==> src/rtl/gray_conv_arbiter.sv <==
// Round-robin arbiter sharing one registered Gray-to-binary converter among N_REQ requesters.
// Each conversion runs IDLE -> CAPTURE -> CONV -> HOLD and is released by the consumer's ack.
module gray_conv_arbiter #(
    parameter int N_REQ = 4,
    parameter int WIDTH = 4,
    parameter int ID_W  = 2
) (
    input  logic                     clk,
    input  logic                     rst,
    input  logic [N_REQ-1:0]         req,
    input  logic [N_REQ*WIDTH-1:0]   gray_in,
    output logic [N_REQ-1:0]         grant,
    output logic                     busy,
    output logic [WIDTH-1:0]         bin_out,
    output logic [ID_W-1:0]          bin_id,
    output logic                     bin_valid,
    input  logic                     ack
);

    typedef enum logic [1:0] {IDLE, CAPTURE, CONV, HOLD} state_t;

    state_t            state, state_next;
    logic [WIDTH-1:0]  gray_reg;
    logic [WIDTH-1:0]  gray_sel;
    logic [ID_W-1:0]   last;
    logic [ID_W-1:0]   sel;
    logic              found;
    int                idx;

    function automatic logic [WIDTH-1:0] gray2bin(input logic [WIDTH-1:0] g);
        logic [WIDTH-1:0] b;
        b = g;
        for (int i = WIDTH - 2; i >= 0; i--)
            b[i] = b[i+1] ^ g[i];
        return b;
    endfunction

    // Search upward from the requester after the last one served, wrapping around.
    // NOTE: every combinational output gets a default first so no path leaves it unassigned (no latch).
    always_comb begin
        sel   = '0;
        found = 1'b0;
        idx   = 0;
        for (int k = 1; k <= N_REQ; k++) begin
            idx = (int'(last) + k) % N_REQ;
            if (!found && req[idx[ID_W-1:0]]) begin
                sel   = idx[ID_W-1:0];
                found = 1'b1;
            end
        end
    end

    // bin_id already holds the granted index by the time CAPTURE samples the word.
    always_comb begin
        gray_sel = '0;
        for (int i = 0; i < N_REQ; i++)
            if (bin_id == ID_W'(i))
                gray_sel = gray_in[i*WIDTH +: WIDTH];
    end

    always_ff @(posedge clk or posedge rst) begin
        if (rst)
            state <= IDLE;
        else
            state <= state_next;
    end

    always_comb begin
        state_next = state;
        case (state)
            IDLE:    if (found) state_next = CAPTURE;
            CAPTURE: state_next = CONV;
            CONV:    state_next = HOLD;
            HOLD:    if (ack) state_next = IDLE;
            default: state_next = IDLE;
        endcase
    end

    // NOTE: sequential state uses non-blocking assignments so every register sees pre-edge values.
    always_ff @(posedge clk or posedge rst) begin
        if (rst) begin
            grant     <= '0;
            busy      <= 1'b0;
            bin_out   <= '0;
            bin_id    <= '0;
            bin_valid <= 1'b0;
            // NOTE: gray_reg is an ordinary register, not a memory, so it is reset with the rest.
            gray_reg  <= '0;
            last      <= ID_W'(N_REQ - 1);
        end else begin
            busy <= (state_next != IDLE);
            case (state)
                IDLE: begin
                    if (found) begin
                        grant  <= N_REQ'(1) << sel;
                        bin_id <= sel;
                    end
                end
                CAPTURE: begin
                    gray_reg <= gray_sel;
                    grant    <= '0;
                end
                CONV: begin
                    bin_out   <= gray2bin(gray_reg);
                    bin_valid <= 1'b1;
                end
                HOLD: begin
                    if (ack) begin
                        bin_valid <= 1'b0;
                        last      <= bin_id;
                    end
                end
                default: ;
            endcase
        end
    end

endmodule

==> config.mk <==
export PLATFORM = ihp-sg13g2
export DESIGN_NAME = gray_conv_arbiter
export DESIGN_NICKNAME = d
export VERILOG_FILES = /design/src/rtl/gray_conv_arbiter.sv
export SDC_FILE = /design/constraint.sdc
export NUM_CORES = 1
export LEC_CHECK = 0
export ABC_AREA = 0
export BUFFER_PORTS_ARGS = -buffer_cell sg13g2_buf_2
export CORE_MARGIN = 20
export CORE_UTILIZATION = 45
export CTS_CLUSTER_DIAMETER = 60
export DETAILED_ROUTE_END_ITERATION = 8
export GPL_TIMING_DRIVEN = 1
export PLACE_DENSITY = 0.76
export SLEW_MARGIN = 20
export SYNTH_ARGS = -nofsm -noshare
export SYNTH_HDL_FRONTEND = slang
export SYNTH_SLANG_ARGS = --single-unit
export TNS_END_PERCENT = 1
==> constraint.sdc <==
create_clock -name clk -period 1.25 [get_ports clk]
set_input_delay 0.1875 -clock clk [delete_from_list [all_inputs] [get_ports clk]]
set_output_delay 0.1875 -clock clk [all_outputs]
set_load 0.05 [all_outputs]
==> ihp-sg13g2_excerpts/config.mk <==
# Excerpt of ihp-sg13g2/config.mk
# The design's config.mk overrides what is set with ?=.
export DONT_USE_CELLS += \
sg13g2_lgcp_1 \
sg13g2_sighold \
sg13g2_slgcp_1 \
sg13g2_dfrbp_2
export IO_PLACER_V ?= Metal2
export IO_PLACER_H ?= Metal3
export CORE_MARGIN ?= 17.5
export PLACE_DENSITY ?= 0.65
export MIN_ROUTING_LAYER    ?= Metal2
export MAX_ROUTING_LAYER    ?= Metal5
==> ihp-sg13g2_excerpts/tech.lef <==
# Excerpt of ihp-sg13g2/lef/sg13g2_tech.lef
LAYER Metal2
  TYPE ROUTING ;
  DIRECTION VERTICAL ;
  PITCH 0.48 ;
  WIDTH 0.20 ;
END Metal2
LAYER Metal3
  TYPE ROUTING ;
  DIRECTION HORIZONTAL ;
  PITCH 0.42 ;
  WIDTH 0.20 ;
END Metal3
LAYER Metal4
  TYPE ROUTING ;
  DIRECTION VERTICAL ;
  PITCH 0.48 ;
  WIDTH 0.20 ;
END Metal4
LAYER Metal5
  TYPE ROUTING ;
  DIRECTION HORIZONTAL ;
  PITCH 0.42 ;
  WIDTH 0.20 ;
END Metal5
# Excerpt of ihp-sg13g2/lef/sg13g2_stdcell.lef
SITE CoreSite
  CLASS CORE ;
  SIZE 0.48 BY 3.78 ;
END CoreSite
==> ihp-sg13g2_excerpts/setRC.tcl <==
# Excerpt of ihp-sg13g2/setRC.tcl
# Resistance in kohm and capacitance in pF, per um of wire. Final timing uses extracted values instead.
set_layer_rc -layer Metal2 -resistance 2.53519E-03 -capacitance 1.69121E-04
set_layer_rc -layer Metal3 -resistance 1.54329E-03 -capacitance 1.82832E-04
set_layer_rc -layer Metal4 -resistance 6.31424E-04 -capacitance 1.66454E-04
set_layer_rc -layer Metal5 -resistance 6.84051E-04 -capacitance 8.57431E-05
set_wire_rc -signal -resistance 2.07259E-03 -capacitance 1.73072E-04
set_wire_rc -clock -resistance 2.48603E-03 -capacitance 1.44812E-04
==> ihp-sg13g2_excerpts/cells.lib <==
/* Excerpt of the cell library that the flow read, with its values unchanged. It holds, for a
   selection of cell families, the type with the most instances after synthesis of the first run. It
   also covers part of the worst setup path after synthesis of the first run. Delay tables are given
   for some arcs of that path, cut to the rows and columns near its slews and loads. Of an arc's
   conditions, only those that set its delay on the path are kept. Other cells, attributes and
   tables are omitted. */
/* ihp-sg13g2/lib/sg13g2_stdcell_typ_1p20V_25C.lib */
library (sg13g2_stdcell_typ_1p20V_25C) {
  delay_model : table_lookup;
  capacitive_load_unit (1,pf);
  leakage_power_unit : "1pW";
  time_unit : "1ns";
  voltage_unit : "1V";
  nom_temperature : 25;
  nom_voltage : 1.2;
  operating_conditions (sg13g2_stdcell_typ_1p20V_25C) {
    process : 1;
    temperature : 25;
    voltage : 1.2;
  }
  lu_table_template (TIMING_DELAY_7x7ds1) {
    variable_1 : input_net_transition;
    variable_2 : total_output_net_capacitance;
  }
  cell (sg13g2_buf_2) {
    area : 9.072;
    pin (X) {
      direction : "output";
      function : "A";
      timing () {
        related_pin : "A";
        timing_sense : positive_unate;
        timing_type : combinational;
        cell_rise (TIMING_DELAY_7x7ds1) {
          index_1 ("0.174, 0.3294");
          index_2 ("0.001, 0.0468, 0.078");
          values ( \
            "0.117733, 0.190429, 0.234213", \
            "0.152792, 0.229717, 0.272788" \
          );
        }
      }
    }
    pin (A) {
      direction : "input";
      capacitance : 0.00261926;
      rise_capacitance : 0.002663;
      fall_capacitance : 0.00257552;
    }
  }
  cell (sg13g2_dfrbpq_1) {
    area : 48.9888;
    cell_leakage_power : 510.516;
    pin (Q) {
      direction : "output";
      function : "IQ";
      timing () {
        related_pin : "CLK";
        timing_sense : non_unate;
        timing_type : rising_edge;
        cell_rise (TIMING_DELAY_7x7ds1) {
          index_1 ("0.0186, 0.0966, 0.174");
          index_2 ("0.0234, 0.039, 0.0648");
          values ( \
            "0.221556, 0.264872, 0.336742", \
            "0.259702, 0.303134, 0.374646", \
            "0.28525, 0.328671, 0.400172" \
          );
        }
      }
    }
    pin (CLK) {
      direction : "input";
      capacitance : 0.00276968;
      rise_capacitance : 0.00296935;
      fall_capacitance : 0.00253673;
    }
    pin (D) {
      direction : "input";
      capacitance : 0.00141962;
      rise_capacitance : 0.00140953;
      fall_capacitance : 0.00142972;
    }
    pin (RESET_B) {
      direction : "input";
      capacitance : 0.00508666;
      rise_capacitance : 0.00509659;
      fall_capacitance : 0.00507838;
    }
    ff (IQ,IQN) {
      clear : "RESET_B'";
      clocked_on : "CLK";
      next_state : "D";
    }
  }
  cell (sg13g2_mux2_1) {
    area : 18.144;
    pin (X) {
      direction : "output";
      function : "(!S*A0)+(S*A1)";
      timing () {
        related_pin : "A1";
        timing_sense : positive_unate;
        timing_type : combinational;
        cell_fall (TIMING_DELAY_7x7ds1) {
          index_1 ("0.0186, 0.0966");
          index_2 ("0.001, 0.0234");
          values ( \
            "0.0969935, 0.171768", \
            "0.128675, 0.204437" \
          );
        }
      }
    }
    pin (A0) {
      direction : "input";
      capacitance : 0.00278055;
      rise_capacitance : 0.00282301;
      fall_capacitance : 0.00273808;
    }
    pin (A1) {
      direction : "input";
      capacitance : 0.00288461;
      rise_capacitance : 0.0029269;
      fall_capacitance : 0.00284232;
    }
    pin (S) {
      direction : "input";
      capacitance : 0.00505031;
      rise_capacitance : 0.00509659;
      fall_capacitance : 0.00500403;
    }
  }
  cell (sg13g2_mux4_1) {
    area : 38.1024;
    pin (X) {
      direction : "output";
      function : "(A0*(!S0*!S1))+(A1*(S0*!S1))+(A2*(!S0*S1))+(A3*(S0*S1))";
      timing () {
        related_pin : "S0";
        timing_sense : negative_unate;
        timing_type : combinational;
        when : "(A2 * !A3 * S1)";
        cell_fall (TIMING_DELAY_7x7ds1) {
          index_1 ("0.0186, 0.0966, 0.174, 0.3294");
          index_2 ("0.001, 0.0234");
          values ( \
            "0.194835, 0.275779", \
            "0.234428, 0.315231", \
            "0.259685, 0.3404", \
            "0.296848, 0.377372" \
          );
        }
      }
    }
    pin (A0) {
      direction : "input";
      capacitance : 0.0027824;
      rise_capacitance : 0.00282588;
      fall_capacitance : 0.00273892;
    }
    pin (A1) {
      direction : "input";
      capacitance : 0.00275974;
      rise_capacitance : 0.00280055;
      fall_capacitance : 0.00271894;
    }
    pin (A2) {
      direction : "input";
      capacitance : 0.00278105;
      rise_capacitance : 0.0028228;
      fall_capacitance : 0.0027393;
    }
    pin (A3) {
      direction : "input";
      capacitance : 0.00284281;
      rise_capacitance : 0.00288339;
      fall_capacitance : 0.00280222;
    }
    pin (S0) {
      direction : "input";
      capacitance : 0.00824878;
      rise_capacitance : 0.00983066;
      fall_capacitance : 0.0066669;
    }
    pin (S1) {
      direction : "input";
      capacitance : 0.00501805;
      rise_capacitance : 0.0050733;
      fall_capacitance : 0.0049628;
    }
  }
  cell (sg13g2_nand2_1) {
    area : 7.2576;
    cell_leakage_power : 81.2456;
    pin (Y) {
      direction : "output";
      function : "!(A*B)";
    }
    pin (A) {
      direction : "input";
      capacitance : 0.00288593;
      rise_capacitance : 0.00292764;
      fall_capacitance : 0.00284422;
    }
    pin (B) {
      direction : "input";
      capacitance : 0.00297812;
      rise_capacitance : 0.00309603;
      fall_capacitance : 0.0028602;
    }
  }
  cell (sg13g2_o21ai_1) {
    area : 9.072;
    cell_leakage_power : 126.64;
    pin (Y) {
      direction : "output";
      function : "!((A1+A2)*B1)";
    }
    pin (A1) {
      direction : "input";
      capacitance : 0.00337155;
      rise_capacitance : 0.00346418;
      fall_capacitance : 0.00327892;
    }
    pin (A2) {
      direction : "input";
      capacitance : 0.0033406;
      rise_capacitance : 0.00352754;
      fall_capacitance : 0.00315366;
    }
    pin (B1) {
      direction : "input";
      capacitance : 0.00320963;
      rise_capacitance : 0.00329962;
      fall_capacitance : 0.00311964;
    }
  }
}
Yosys cells after proc, flatten, opt, wreduce, memory -nomap -nowiden:

Index checks and enable logic that the tools add are counted.

* register bits after elaboration: 20
* input bits: 23
* output and inout bits: 12
* word-level logic and storage cells: 70

* $add $sub $neg: 4
* $lt $le $gt $ge: 4
* eq/ne operators: 8
* shifts and indexed selects: 1
* mux-type cells: 27
* bitwise logic cells: 3
* reduce and logical (&&, ||, !) cells: 15

Operators with widths (number)
* 4-bit 2-to-1 mux: 5
* 2-bit by 3-bit < comparator with 1-bit output, second input constant: 4
* 2-bit 2-to-1 mux: 6
* 1-bit 2-to-1 mux: 9
* 1-bit binary-select mux with 2-bit select: 4
* 2-bit equality test, second input constant: 4
* 2-bit one-hot mux with 4 select lines: 1
* 4-bit one-hot mux with 2 select lines: 1
* 2-bit AND reduction: 4
* 2-bit nonzero test: 3
* 2-bit by 1-bit adder with 2-bit output, second input constant: 2
* 2-bit adder, second input constant: 2
* 2-bit by 1-bit equality test with 1-bit output, second input constant: 2
* 2-bit logical NOT: 2
* 2-bit != test, second input constant: 2
* 1-bit by 2-bit << shifter with 4-bit output, first input constant: 1
* 1-bit logical AND: 3
* 1-bit logical NOT: 3
* 1-bit bitwise XOR: 3
* 1-bit one-hot mux with 2 select lines: 1

Depth between registers and ports, before layout:

Gate-level depths: netlist of the first run.

* depth after elaboration: 16
* gate-level depth with buffers: 5
* gate-level depth less buffers: 4

Worst setup path before layout of the first run:

Ideal clock, no wire load.

* path kind: register to register
* start: register bin_id[0]
* end: register gray_reg[0]
* data arrival time: 0.847 ns
* required time: 1.128 ns
* path slack: 0.282 ns
* stages on the path, launching flop included: 4
* path buffers: 1
* period minus slack after synthesis: 0.968 ns
* cell sequence: dfrbpq_1 -> buf_2 -> mux4_1 -> mux2_1

* word-level cells in the longest chain between the ends: 5
* elaborated cells between the ends (all ways): 8
* classes of those cells: eq/ne: 3; mux: 4; reduce/logical: 1

RTL lines
* from (decl): RTL line 15 `output logic [ID_W-1:0] bin_id,`
* from (signal assigned): RTL line 96 `bin_id <= sel;`
* 2-bit logical NOT: RTL line 57 `if (bin_id == ID_W'(i))`
* 4-bit 2-to-1 mux (3 in series): RTL line 57
* 4-bit 2-to-1 mux *: RTL line 57
* to (signal assigned): RTL line 100 `gray_reg <= gray_sel;`
* to (decl): RTL line 23 `logic [WIDTH-1:0] gray_reg;`

Every way passes the cells marked *; elsewhere a longest branch is shown, timed or not.
A chain may end at the register's enable or synchronous reset.

Final worst setup path of the first run:

* start: register bin_id[0]
* end: output port bin_id[0]

No word-level cell between the ends.

Use of the excerpt's cells after synthesis of the first run:

Instances and area
* dfrbpq_1: number 20, total area 979.8 µm²
* nand2_1: number 15, total area 108.9 µm²
* o21ai_1: number 12, total area 108.9 µm²
* mux2_1: number 6, total area 108.9 µm²
* mux4_1: number 4, total area 152.4 µm²
* buf_2: number 1, total area 9.1 µm²
* other types (17): number 32, total area 333.8 µm²
* all cells: number 90, total area 1801.7 µm²

Cell delays on the worst setup path before layout of the first run:

Ideal clock, no wire load.

* path kind: register to register
* launch clock arrival: 0.0000 ns

Arc by arc
* dfrbpq_1: pins CLK->Q, edges rise->rise, slew at the input 0.0000 ns, load capacitance 0.0527 pF, cell delay 0.2938 ns
* buf_2: pins A->X, edges rise->rise, slew at the input 0.2204 ns, load capacitance 0.0458 pF, cell delay 0.2005 ns
* mux4_1: pins S0->X, edges rise->fall, slew at the input 0.1045 ns, load capacitance 0.0028 pF, cell delay 0.2436 ns
* mux2_1: pins A1->X, edges fall->fall, slew at the input 0.0434 ns, load capacitance 0.0014 pF, cell delay 0.1085 ns

* data arrival time: 0.8465 ns
* required time: 1.1282 ns
* path slack: 0.2816 ns

==> results of run 1 <==
[power by group]
| group | switching [mW] | internal [mW] |
|---|---|---|
| clock network | 0.122 | 0.0794 |
| registers | 0.175 | 1.29 |
| logic | 0.569 | 0.470 |
| total | 0.865 | 1.84 |
[synthesized netlist by cell type]
master / number / area [sq um]
dfrbpq_1: 20 / 980
nand2b_2: 1 / 14.5
nor2_1: 3 / 21.8
a221oi_1: 1 / 14.5
nand2_2: 1 / 10.9
nand3_1: 2 / 18.1
xnor2_1: 3 / 43.5
inv_1: 3 / 16.3
nor2b_1: 2 / 18.1
nand2_1: 15 / 109
o21ai_1: 12 / 109
mux4_1: 4 / 152
or2_1: 2 / 18.1
a21o_1: 2 / 25.4
and3_1: 1 / 12.7
nor3_1: 1 / 9.07
buf_8: 1 / 23.6
nand2b_1: 3 / 27.2
buf_2: 1 / 9.07
and2_1: 3 / 27.2
a21oi_1: 2 / 18.1
mux2_1: 6 / 109
a21oi_2: 1 / 14.5
[path summary, 6_finish.rpt]
kind                              end       start
min in group asynchronous    state[1]         rst
max reg2reg                  grant[1]    state[0]
min reg2reg                bin_out[0]  bin_out[0]
min                          state[0]         ack
max in group asynchronous    grant[1]         rst
max                         bin_id[0]   bin_id[0]
[placed cells by master, fill, tap and decap left out, types with 3 or more instances in the layout]
master	count
nor2_1	3
o21ai_1	12
dfrbpq_1	20
and2_1	3
mux2_1	6
xnor2_1	3
buf_2	39
nand2_1	15
mux4_1	4
nand2b_1	3
inv_1	3
[routing by layer]
layer	wire [microns]	vias up	global-route usage, %
Metal4	6	0	0
Metal2	1910	317	12.0
Metal3	1340	4	7.23
Metal5	0	-	0
Metal1	-	412	-
[cells by family (layout without fill, tap and decap cells)]
logic type	count (synthesis)	count (layout)	synth area share [%]
mux	10	10	14.5
buf+inv	5	44	2.72
compound gates	18	18	10.1
xor+xnor	3	3	2.42
simple gates	34	34	15.9
flops	20	20	54.4
[cell type report]
type | count | area (sq um) | share of cell area (%)
inverters | 3 | 16.3 | 0.764
flip-flops and latches | 20 | 980 | 45.8
repair buffers | 36 | 323 | 15.1
multi-input cells | 65 | 773 | 36.2
clock buffers | 5 | 45.4 | 2.12
==> impl_metrics.csv, run 1 <==
group,metric,value,unit
run_status,status,"finished clean",
setup_path,crit_family,"flip-flops",
clocking,clockBufferDepth,2,
place,dp_hpwl,2760,microns
drt,ant_nets,0,
die,core,3800,sq um
setup_path,cpPeakStageDelay,340,ps
drt,vias,733,
setup_path,path_depth,1,
power_and_ir_drop,finalPower,2.70,mW
clocking,cts-root-buf,"buf_2",
grt,grt_max_degree,9,
clocking,cts_buffers,5,
synthesis,synth.avg_cell_area,20.0,sq um
clocking,htree_levels,2,
finish,drive_above_1_share,32.6,%
grt,grt_pass1_vias,848,
place,gp_congestion,0.522,
timing,setup_viol,0,
timing,tightestPinTransition,245,ps
timing,holdWs,232,ps
flow_run,drv_cap,0,
grt,track_usage,4.66,%
synthesis,ys_warn_count,1,
drt,avgViaCountPerCell,5.68,
min_path,min_path_type,"in2reg",
finish,nFillCells,225,
drt,drt_wl_total,3260,microns
power_and_ir_drop,ir_drop,10300,uV
drt,drt_iter0_drc,17,
setup_path,end_kind,"output port",
place,place_ws,312,ps
timing,hold_viol,0,
timing,min_period,930,ps
power_and_ir_drop,p_per_area,1260,nW/um^2
finish,area_growth,18.6,%
clocking,cts_resized,0,
setup_path,rrSetupSlack,360,ps
die,io_pins,35,
grt,grt_overflow,0,
setup_path,crit_type,"reg2out",
clocking,clk_pin_slew_worst_paths,60,ps
drt,dr.pass1.iters,5,
synthesis,syn-num-nets,113,
finish,fin_nets,154,
timing,final_max_slew_viol_count,0,
finish,num_antenna_cells,0,
grt,grt_antenna_before_repair,0,
grt,grt_pass1_wl,5330,microns
setup_path,worst-path-buf-inv,1,
timing,clock.fmax,1070,MHz
drt,remaining_drc_errors,0,
timing,finClkSkew,4.76,ps
die,fp-row-count,16,
timing,slew_headroom,90.2,%
die,die_y,103,microns
drt,wl_per_cell,25.2,microns
finish,final-instance-count-excl-fill,129,
synthesis,synth-seq-cells,20,
synthesis,synth-seq-area-share,54.4,%
finish,final_area,2140,sq um
setup_path,critPathArrivalTime,740,ps
min_path,whs_path_depth,4,
synthesis,postSynthCellCount,90,
clocking,cts_tree,"done",
clocking,clock-sinks,20,
clocking,insertion_delay,190,ps
clocking,post-cts-setup-buffers,0,
place,dpl_cell_area,2090,sq um
setup_path,worstPathRequired,1060,ps
synthesis,synth_area,1800,sq um
timing,rsz0062_at_grt,"false",
place,port_buffers,34,
timing,setup_ws,320,ps
die,n_tap_cell,0,
setup_path,worst_setup_path_start_kind,"flop",
die,dieArea,10700,sq um
finish,postLayoutCoreUtil,56.2,%
timing,period_share,74.4,%
place,dp.cells,124,
timing,drv_fanout,0,
setup_path,critPathSlowestCell,"dfrbpq_1",
setup_path,cp_max_fo,7,
setup_path,cp_cell_sequence,"buf_2",
clocking,hold_buffers,0,
timing,finalSetupTns,0,ps
die,die_x,103,microns
die,initial_core_util,47.4,%
synthesis,synth_cell_types,23,
setup_path,rr_worst_depth,4,
power_and_ir_drop,p_leak,113,nW
(Power assumes the default switching activity.)
==> run 2, diff against run 1 <==
Settings changed: PLACE_DENSITY 0.76 to 0.79.
Clock period 1.25 ns to 0.8 ns, I/O delays scaled along.
==> run 2 against run 1 <==
The flow now finishes with violations (negative setup slack). Combinational power grew 68%. Worst hold slack lost 70 ps. Register-to-register slack lost 420 ps. Critical endpoint is now grant[3]. Design area grew 6.2%. Core utilization grew 3.5 points.
==> impl_metrics.csv, run 2 (synthesis results as in run 1) <==
group,metric,value,unit
finish,num_antenna_cells,0,
finish,final_cell_mix,"buf_2 (40), dfrbpq_1 (16), nand2_1 (15)",
finish,final-instance-count-excl-fill,143,
setup_path,startpoint,"last[0]",
timing,tightestPinTransition,199,ps
finish,fin_nets,165,
timing,clock.fmax,1160,MHz
finish,drive_above_1_share,35.7,%
clocking,cts_tree,"done",
grt,grt_pass1_vias,846,
timing,rsz0062_at_grt,"true",
finish,nFillCells,207,
clocking,clk_pin_slew_worst_paths,60,ps
clocking,cts_buffers,5,
clocking,hold_buffers,0,
grt,grt_max_degree,8,
finish,area_growth,26.0,%
grt,grt_overflow,0,
setup_path,crit_type,"reg2reg",
timing,min_period,864,ps
timing,slew_headroom,92.0,%
die,core,3800,sq um
finish,final_area,2270,sq um
timing,hold_viol,0,
min_path,hp-start,"ack",
die,initial_core_util,47.4,%
place,port_buffers,34,
timing,setup_viol,4,
flow_run,drv_cap,0,
grt,grt_antenna_before_repair,0,
place,gp_congestion,0.500,
setup_path,worst_setup_path_start_kind,"flop",
finish,mostFrequentLayoutCell,"buf_2",
place,dpl_cell_area,2170,sq um
timing,setup_ws,-63.9,ps
drt,wl_per_cell,24.7,microns
power_and_ir_drop,p_per_area,1950,nW/um^2
clocking,insertion_delay,190,ps
die,die_y,103,microns
die,dieArea,10700,sq um
place,dp_hpwl,2940,microns
setup_path,worstPathRequired,860,ps
die,io_pins,35,
die,fp-row-count,16,
timing,finalSetupTns,-110,ps
drt,dr.pass1.iters,4,
setup_path,critPathArrivalTime,920,ps
drt,remaining_drc_errors,0,
setup_path,cp_max_fo,4,
setup_path,r2r-start,"last[0]",
place,dp.cells,134,
min_path,min_path_type,"in2reg",
clocking,clockBufferDepth,2,
drt,wl_metal4,25,microns
clocking,cts-root-buf,"buf_2",
run_status,violations,"negative setup slack",
power_and_ir_drop,ir_drop,10400,uV
drt,wl_metal3,1240,microns
setup_path,end_kind,"flop",
drt,metal2_length,2270,microns
clocking,clock-sinks,20,
clocking,htree_levels,2,
timing,period_share,108,%
run_status,status,"finished, violations left",
die,die_x,103,microns
drt,avgViaCountPerCell,5.50,
grt,track_usage,4.87,%
grt,grt_pass1_wl,5470,microns
timing,drv_fanout,0,
drt,ant_nets,0,
drt,vias,786,
timing,finClkSkew,7.36,ps
drt,drt_iter0_drc,47,
power_and_ir_drop,p_leak,109,nW
timing,final_max_slew_viol_count,0,
die,n_tap_cell,0,
drt,drt_wl_total,3530,microns
## run 2: worst paths after layout
check	cells after the start	slack (ps)	endpoint
worst max register to register	4	-60	grant[3]
worst min register to register	2	290	bin_out[2]
worst min-delay path	4	160	bin_valid
min in group asynchronous	2	200	busy
worst max-delay path	4	-60	grant[3]
max in group asynchronous	3	360	bin_id[1]
## run 2: report_power, final
part           internal, mW  total, mW  switching, mW
sequential             2.03       2.30          0.272
clock                 0.166      0.376          0.209
combinational         0.811       1.75          0.938
## run 2: timing repair
item / CTS / global route
endpoints found under the setup margin: 8 / 10
setup buffers: 0 / 1
hold endpoints to repair: 0 / 0
resized for setup: 5 / 3
gates cloned: 0 / 0
pin swaps: 1 / 6
## run 2: cell type report
type	count	area [sq um]	area share, %
inverter	3	16.3	0.719
sequential	20	987	43.5
multi-input combinational	65	780	34.4
clock buffer	8	67.1	2.96
timing repair buffer	47	419	18.5
## run 2: through the flow
step	power [mW]	hold slack (ps)	utilization, %	setup WS [ps]
final	4.42	162	59.7	-63.9
after global routing	4.65	152	59.7	-131
after CTS	4.42	150	59.3	-32.2
after detailed placement	4.02	275	57.1	-52.7
after global placement	3.96	270	57.1	-10.5
after floorplan	3.61	266	-	-11.6
## run 2: worst max-delay path: stages, from the launching register on
cell      delay (ps)
dfrbpq_2         210
and2_1            90
a221oi_1         200
nand2_2          120
o21ai_1          120
## run 2: layer usage
metal	global-route usage (%)	part of all wire (%)	up-vias
Metal2	14.1	64	343
Metal5	0	0	-
Metal3	6.45	35	6
Metal4	0	0.71	0
Metal1	-	-	437
==> run 3, diff against run 2 <==
Settings changed: CELL_PAD_IN_SITES_DETAIL_PLACEMENT set to 0, CELL_PAD_IN_SITES_GLOBAL_PLACEMENT set to 1, CORE_UTILIZATION 45 to 36.
==> run 3 against run 2 <==
The flow still finishes with violations (negative setup slack). Clock skew decreased by 4.1 ps. Core utilization decreased by 11 points. Count of clock-buffer cells in the layout unchanged. Worst hold slack about the same. Clock power increased by 33%. Critical endpoint is now grant[2].
==> impl_metrics.csv, run 3 (synthesis results as in run 1) <==
group,metric,value,unit
run_status,status,"finished, violations left",
run_status,violations,"negative setup slack",
timing,setup_ws,-36.0,ps
timing,finalSetupTns,-85.2,ps
finish,drive_above_1_share,35.9,%
timing,tightestPinTransition,188,ps
clocking,clockBufferDepth,2,
place,dp_hpwl,2870,microns
clocking,cts_buffers,5,
setup_path,cp_max_fo,4,
grt,grt_overflow,0,
place,gp_congestion,0.521,
timing,min_period,836,ps
drt,avgViaCountPerCell,5.48,
setup_path,cp_cell_sequence,"and2_1 -> a221oi_1 -> nand2_2 -> o21ai_1",
timing,drv_fanout,0,
place,dpl_cell_area,2200,sq um
grt,track_usage,4.23,%
setup_path,worstPathRequired,850,ps
timing,final_max_slew_viol_count,0,
finish,postLayoutCoreUtil,49.0,%
timing,rsz0062_at_grt,"true",
drt,ant_nets,0,
setup_path,end_kind,"flop",
min_path,min_path_type,"in2reg",
die,die_x,111,microns
finish,num_antenna_cells,0,
drt,vias,794,
finish,area_growth,30.5,%
drt,metal2_length,1990,microns
timing,hold_viol,0,
setup_path,crit_type,"reg2reg",
power_and_ir_drop,ir_drop,6500,uV
timing,clock.fmax,1200,MHz
timing,slew_headroom,92.5,%
finish,multi_input_area,784,sq um
flow_run,drv_cap,0,
drt,wl_per_cell,24.6,microns
setup_path,critPathArrivalTime,890,ps
finish,nFillCells,288,
finish,final_area,2350,sq um
setup_path,critPathSlowestCell,"a221oi_1",
timing,setup_viol,5,
grt,grt_max_degree,9,
clocking,cts-root-buf,"buf_4",
drt,drt_wl_total,3570,microns
clocking,insertion_delay,190,ps
die,die_y,111,microns
die,fp-row-count,18,
clocking,htree_levels,2,
setup_path,worst_setup_path_start_kind,"flop",
clocking,clk_pin_slew_worst_paths,40,ps
setup_path,cpPeakStageDelay,210,ps
power_and_ir_drop,finalPower,4.59,mW
timing,period_share,104,%
drt,dr.pass1.iters,4,
drt,wl_metal4,3,microns
die,n_tap_cell,0,
drt,remaining_drc_errors,0,
timing,holdWs,162,ps
grt,grt_pass1_vias,854,
die,core,4800,sq um
grt,grt_pass1_wl,5500,microns
finish,regArea,987,sq um
die,dieArea,12300,sq um
finish,final_cell_mix,"buf_2 (33), dfrbpq_1 (16), nand2_1 (15)",
grt,grt_antenna_before_repair,0,
drt,drt_iter0_drc,31,
clocking,clock-sinks,20,
finish,mostFrequentLayoutCell,"buf_2",
place,port_buffers,34,
finish,fin_nets,167,
die,initial_core_util,37.5,%
drt,wl_metal3,1580,microns
clocking,cts_tree,"done",
power_and_ir_drop,p_per_area,1950,nW/um^2
die,io_pins,35,
power_and_ir_drop,p_leak,166,nW
timing,finClkSkew,3.25,ps
==> run 3: cell count changes in the layout (fill, tap and decap cells not counted) <==
cell / change
and3_1: +1
and3_2: -1
buf_1: +1
buf_2: -7
buf_4: +6
buf_8: +2
nor2b_1: -1
nor2b_2: +1
==> run 3: metal layers <==
layer	track usage [%]	part of all wire, %	vias to the layer above
Metal1	-	-	442
Metal2	10.9	56	350
Metal5	0	0	-
Metal4	0	0.084	0
Metal3	6.63	44	2
==> run 3: repair_timing <==
| action | 4_1_cts | 5_1_grt |
|---|---|---|
| setup buffers | 2 | 1 |
| resized for setup | 6 | 1 |
| hold buffers | 0 | 0 |
| setup endpoints to repair | 9 | 12 |
| pin swaps | 3 | 6 |
==> run 3: layout make-up <==
cell class              instances  area share (%)
flip-flops and latches         20            42.0
multi-input cells              65            33.3
repair buffers                 49            20.0
clock buffers                   8            4.01
inverters                       3           0.694
==> run 3: critical path, delay by kind of cell (launching register included) <==
family,cells,cell delay (ps)
flops,1,200
compound gates,2,320
simple gates,2,180
==> run 3: where the power goes <==
part,internal (mW),switching [mW]
registers,2.03,0.262
clock network,0.272,0.228
logic,0.835,0.954
total,3.14,1.44
==> run 3: worst paths after layout <==
check / start / end / slack (ps) / cells past startpoint
setup / recovery: last[0] / grant[2] / -40 / 4
hold / removal: ack / state[0] / 160 / 4
setup reg to reg: last[0] / grant[2] / -40 / 4
hold reg to reg: grant[3] / grant[3] / 290 / 2
max in group asynchronous: rst / bin_id[1] / 430 / 3
min in group asynchronous: rst / state[0] / 250 / 2
==> run 3: per-stage QoR <==
step                cells  setup WS [ps]
global route          145           -100
global placement      134          -46.0
detailed placement    134          -67.4
floorplan              90          -11.6
finish                145          -36.0
CTS                   144          -43.7
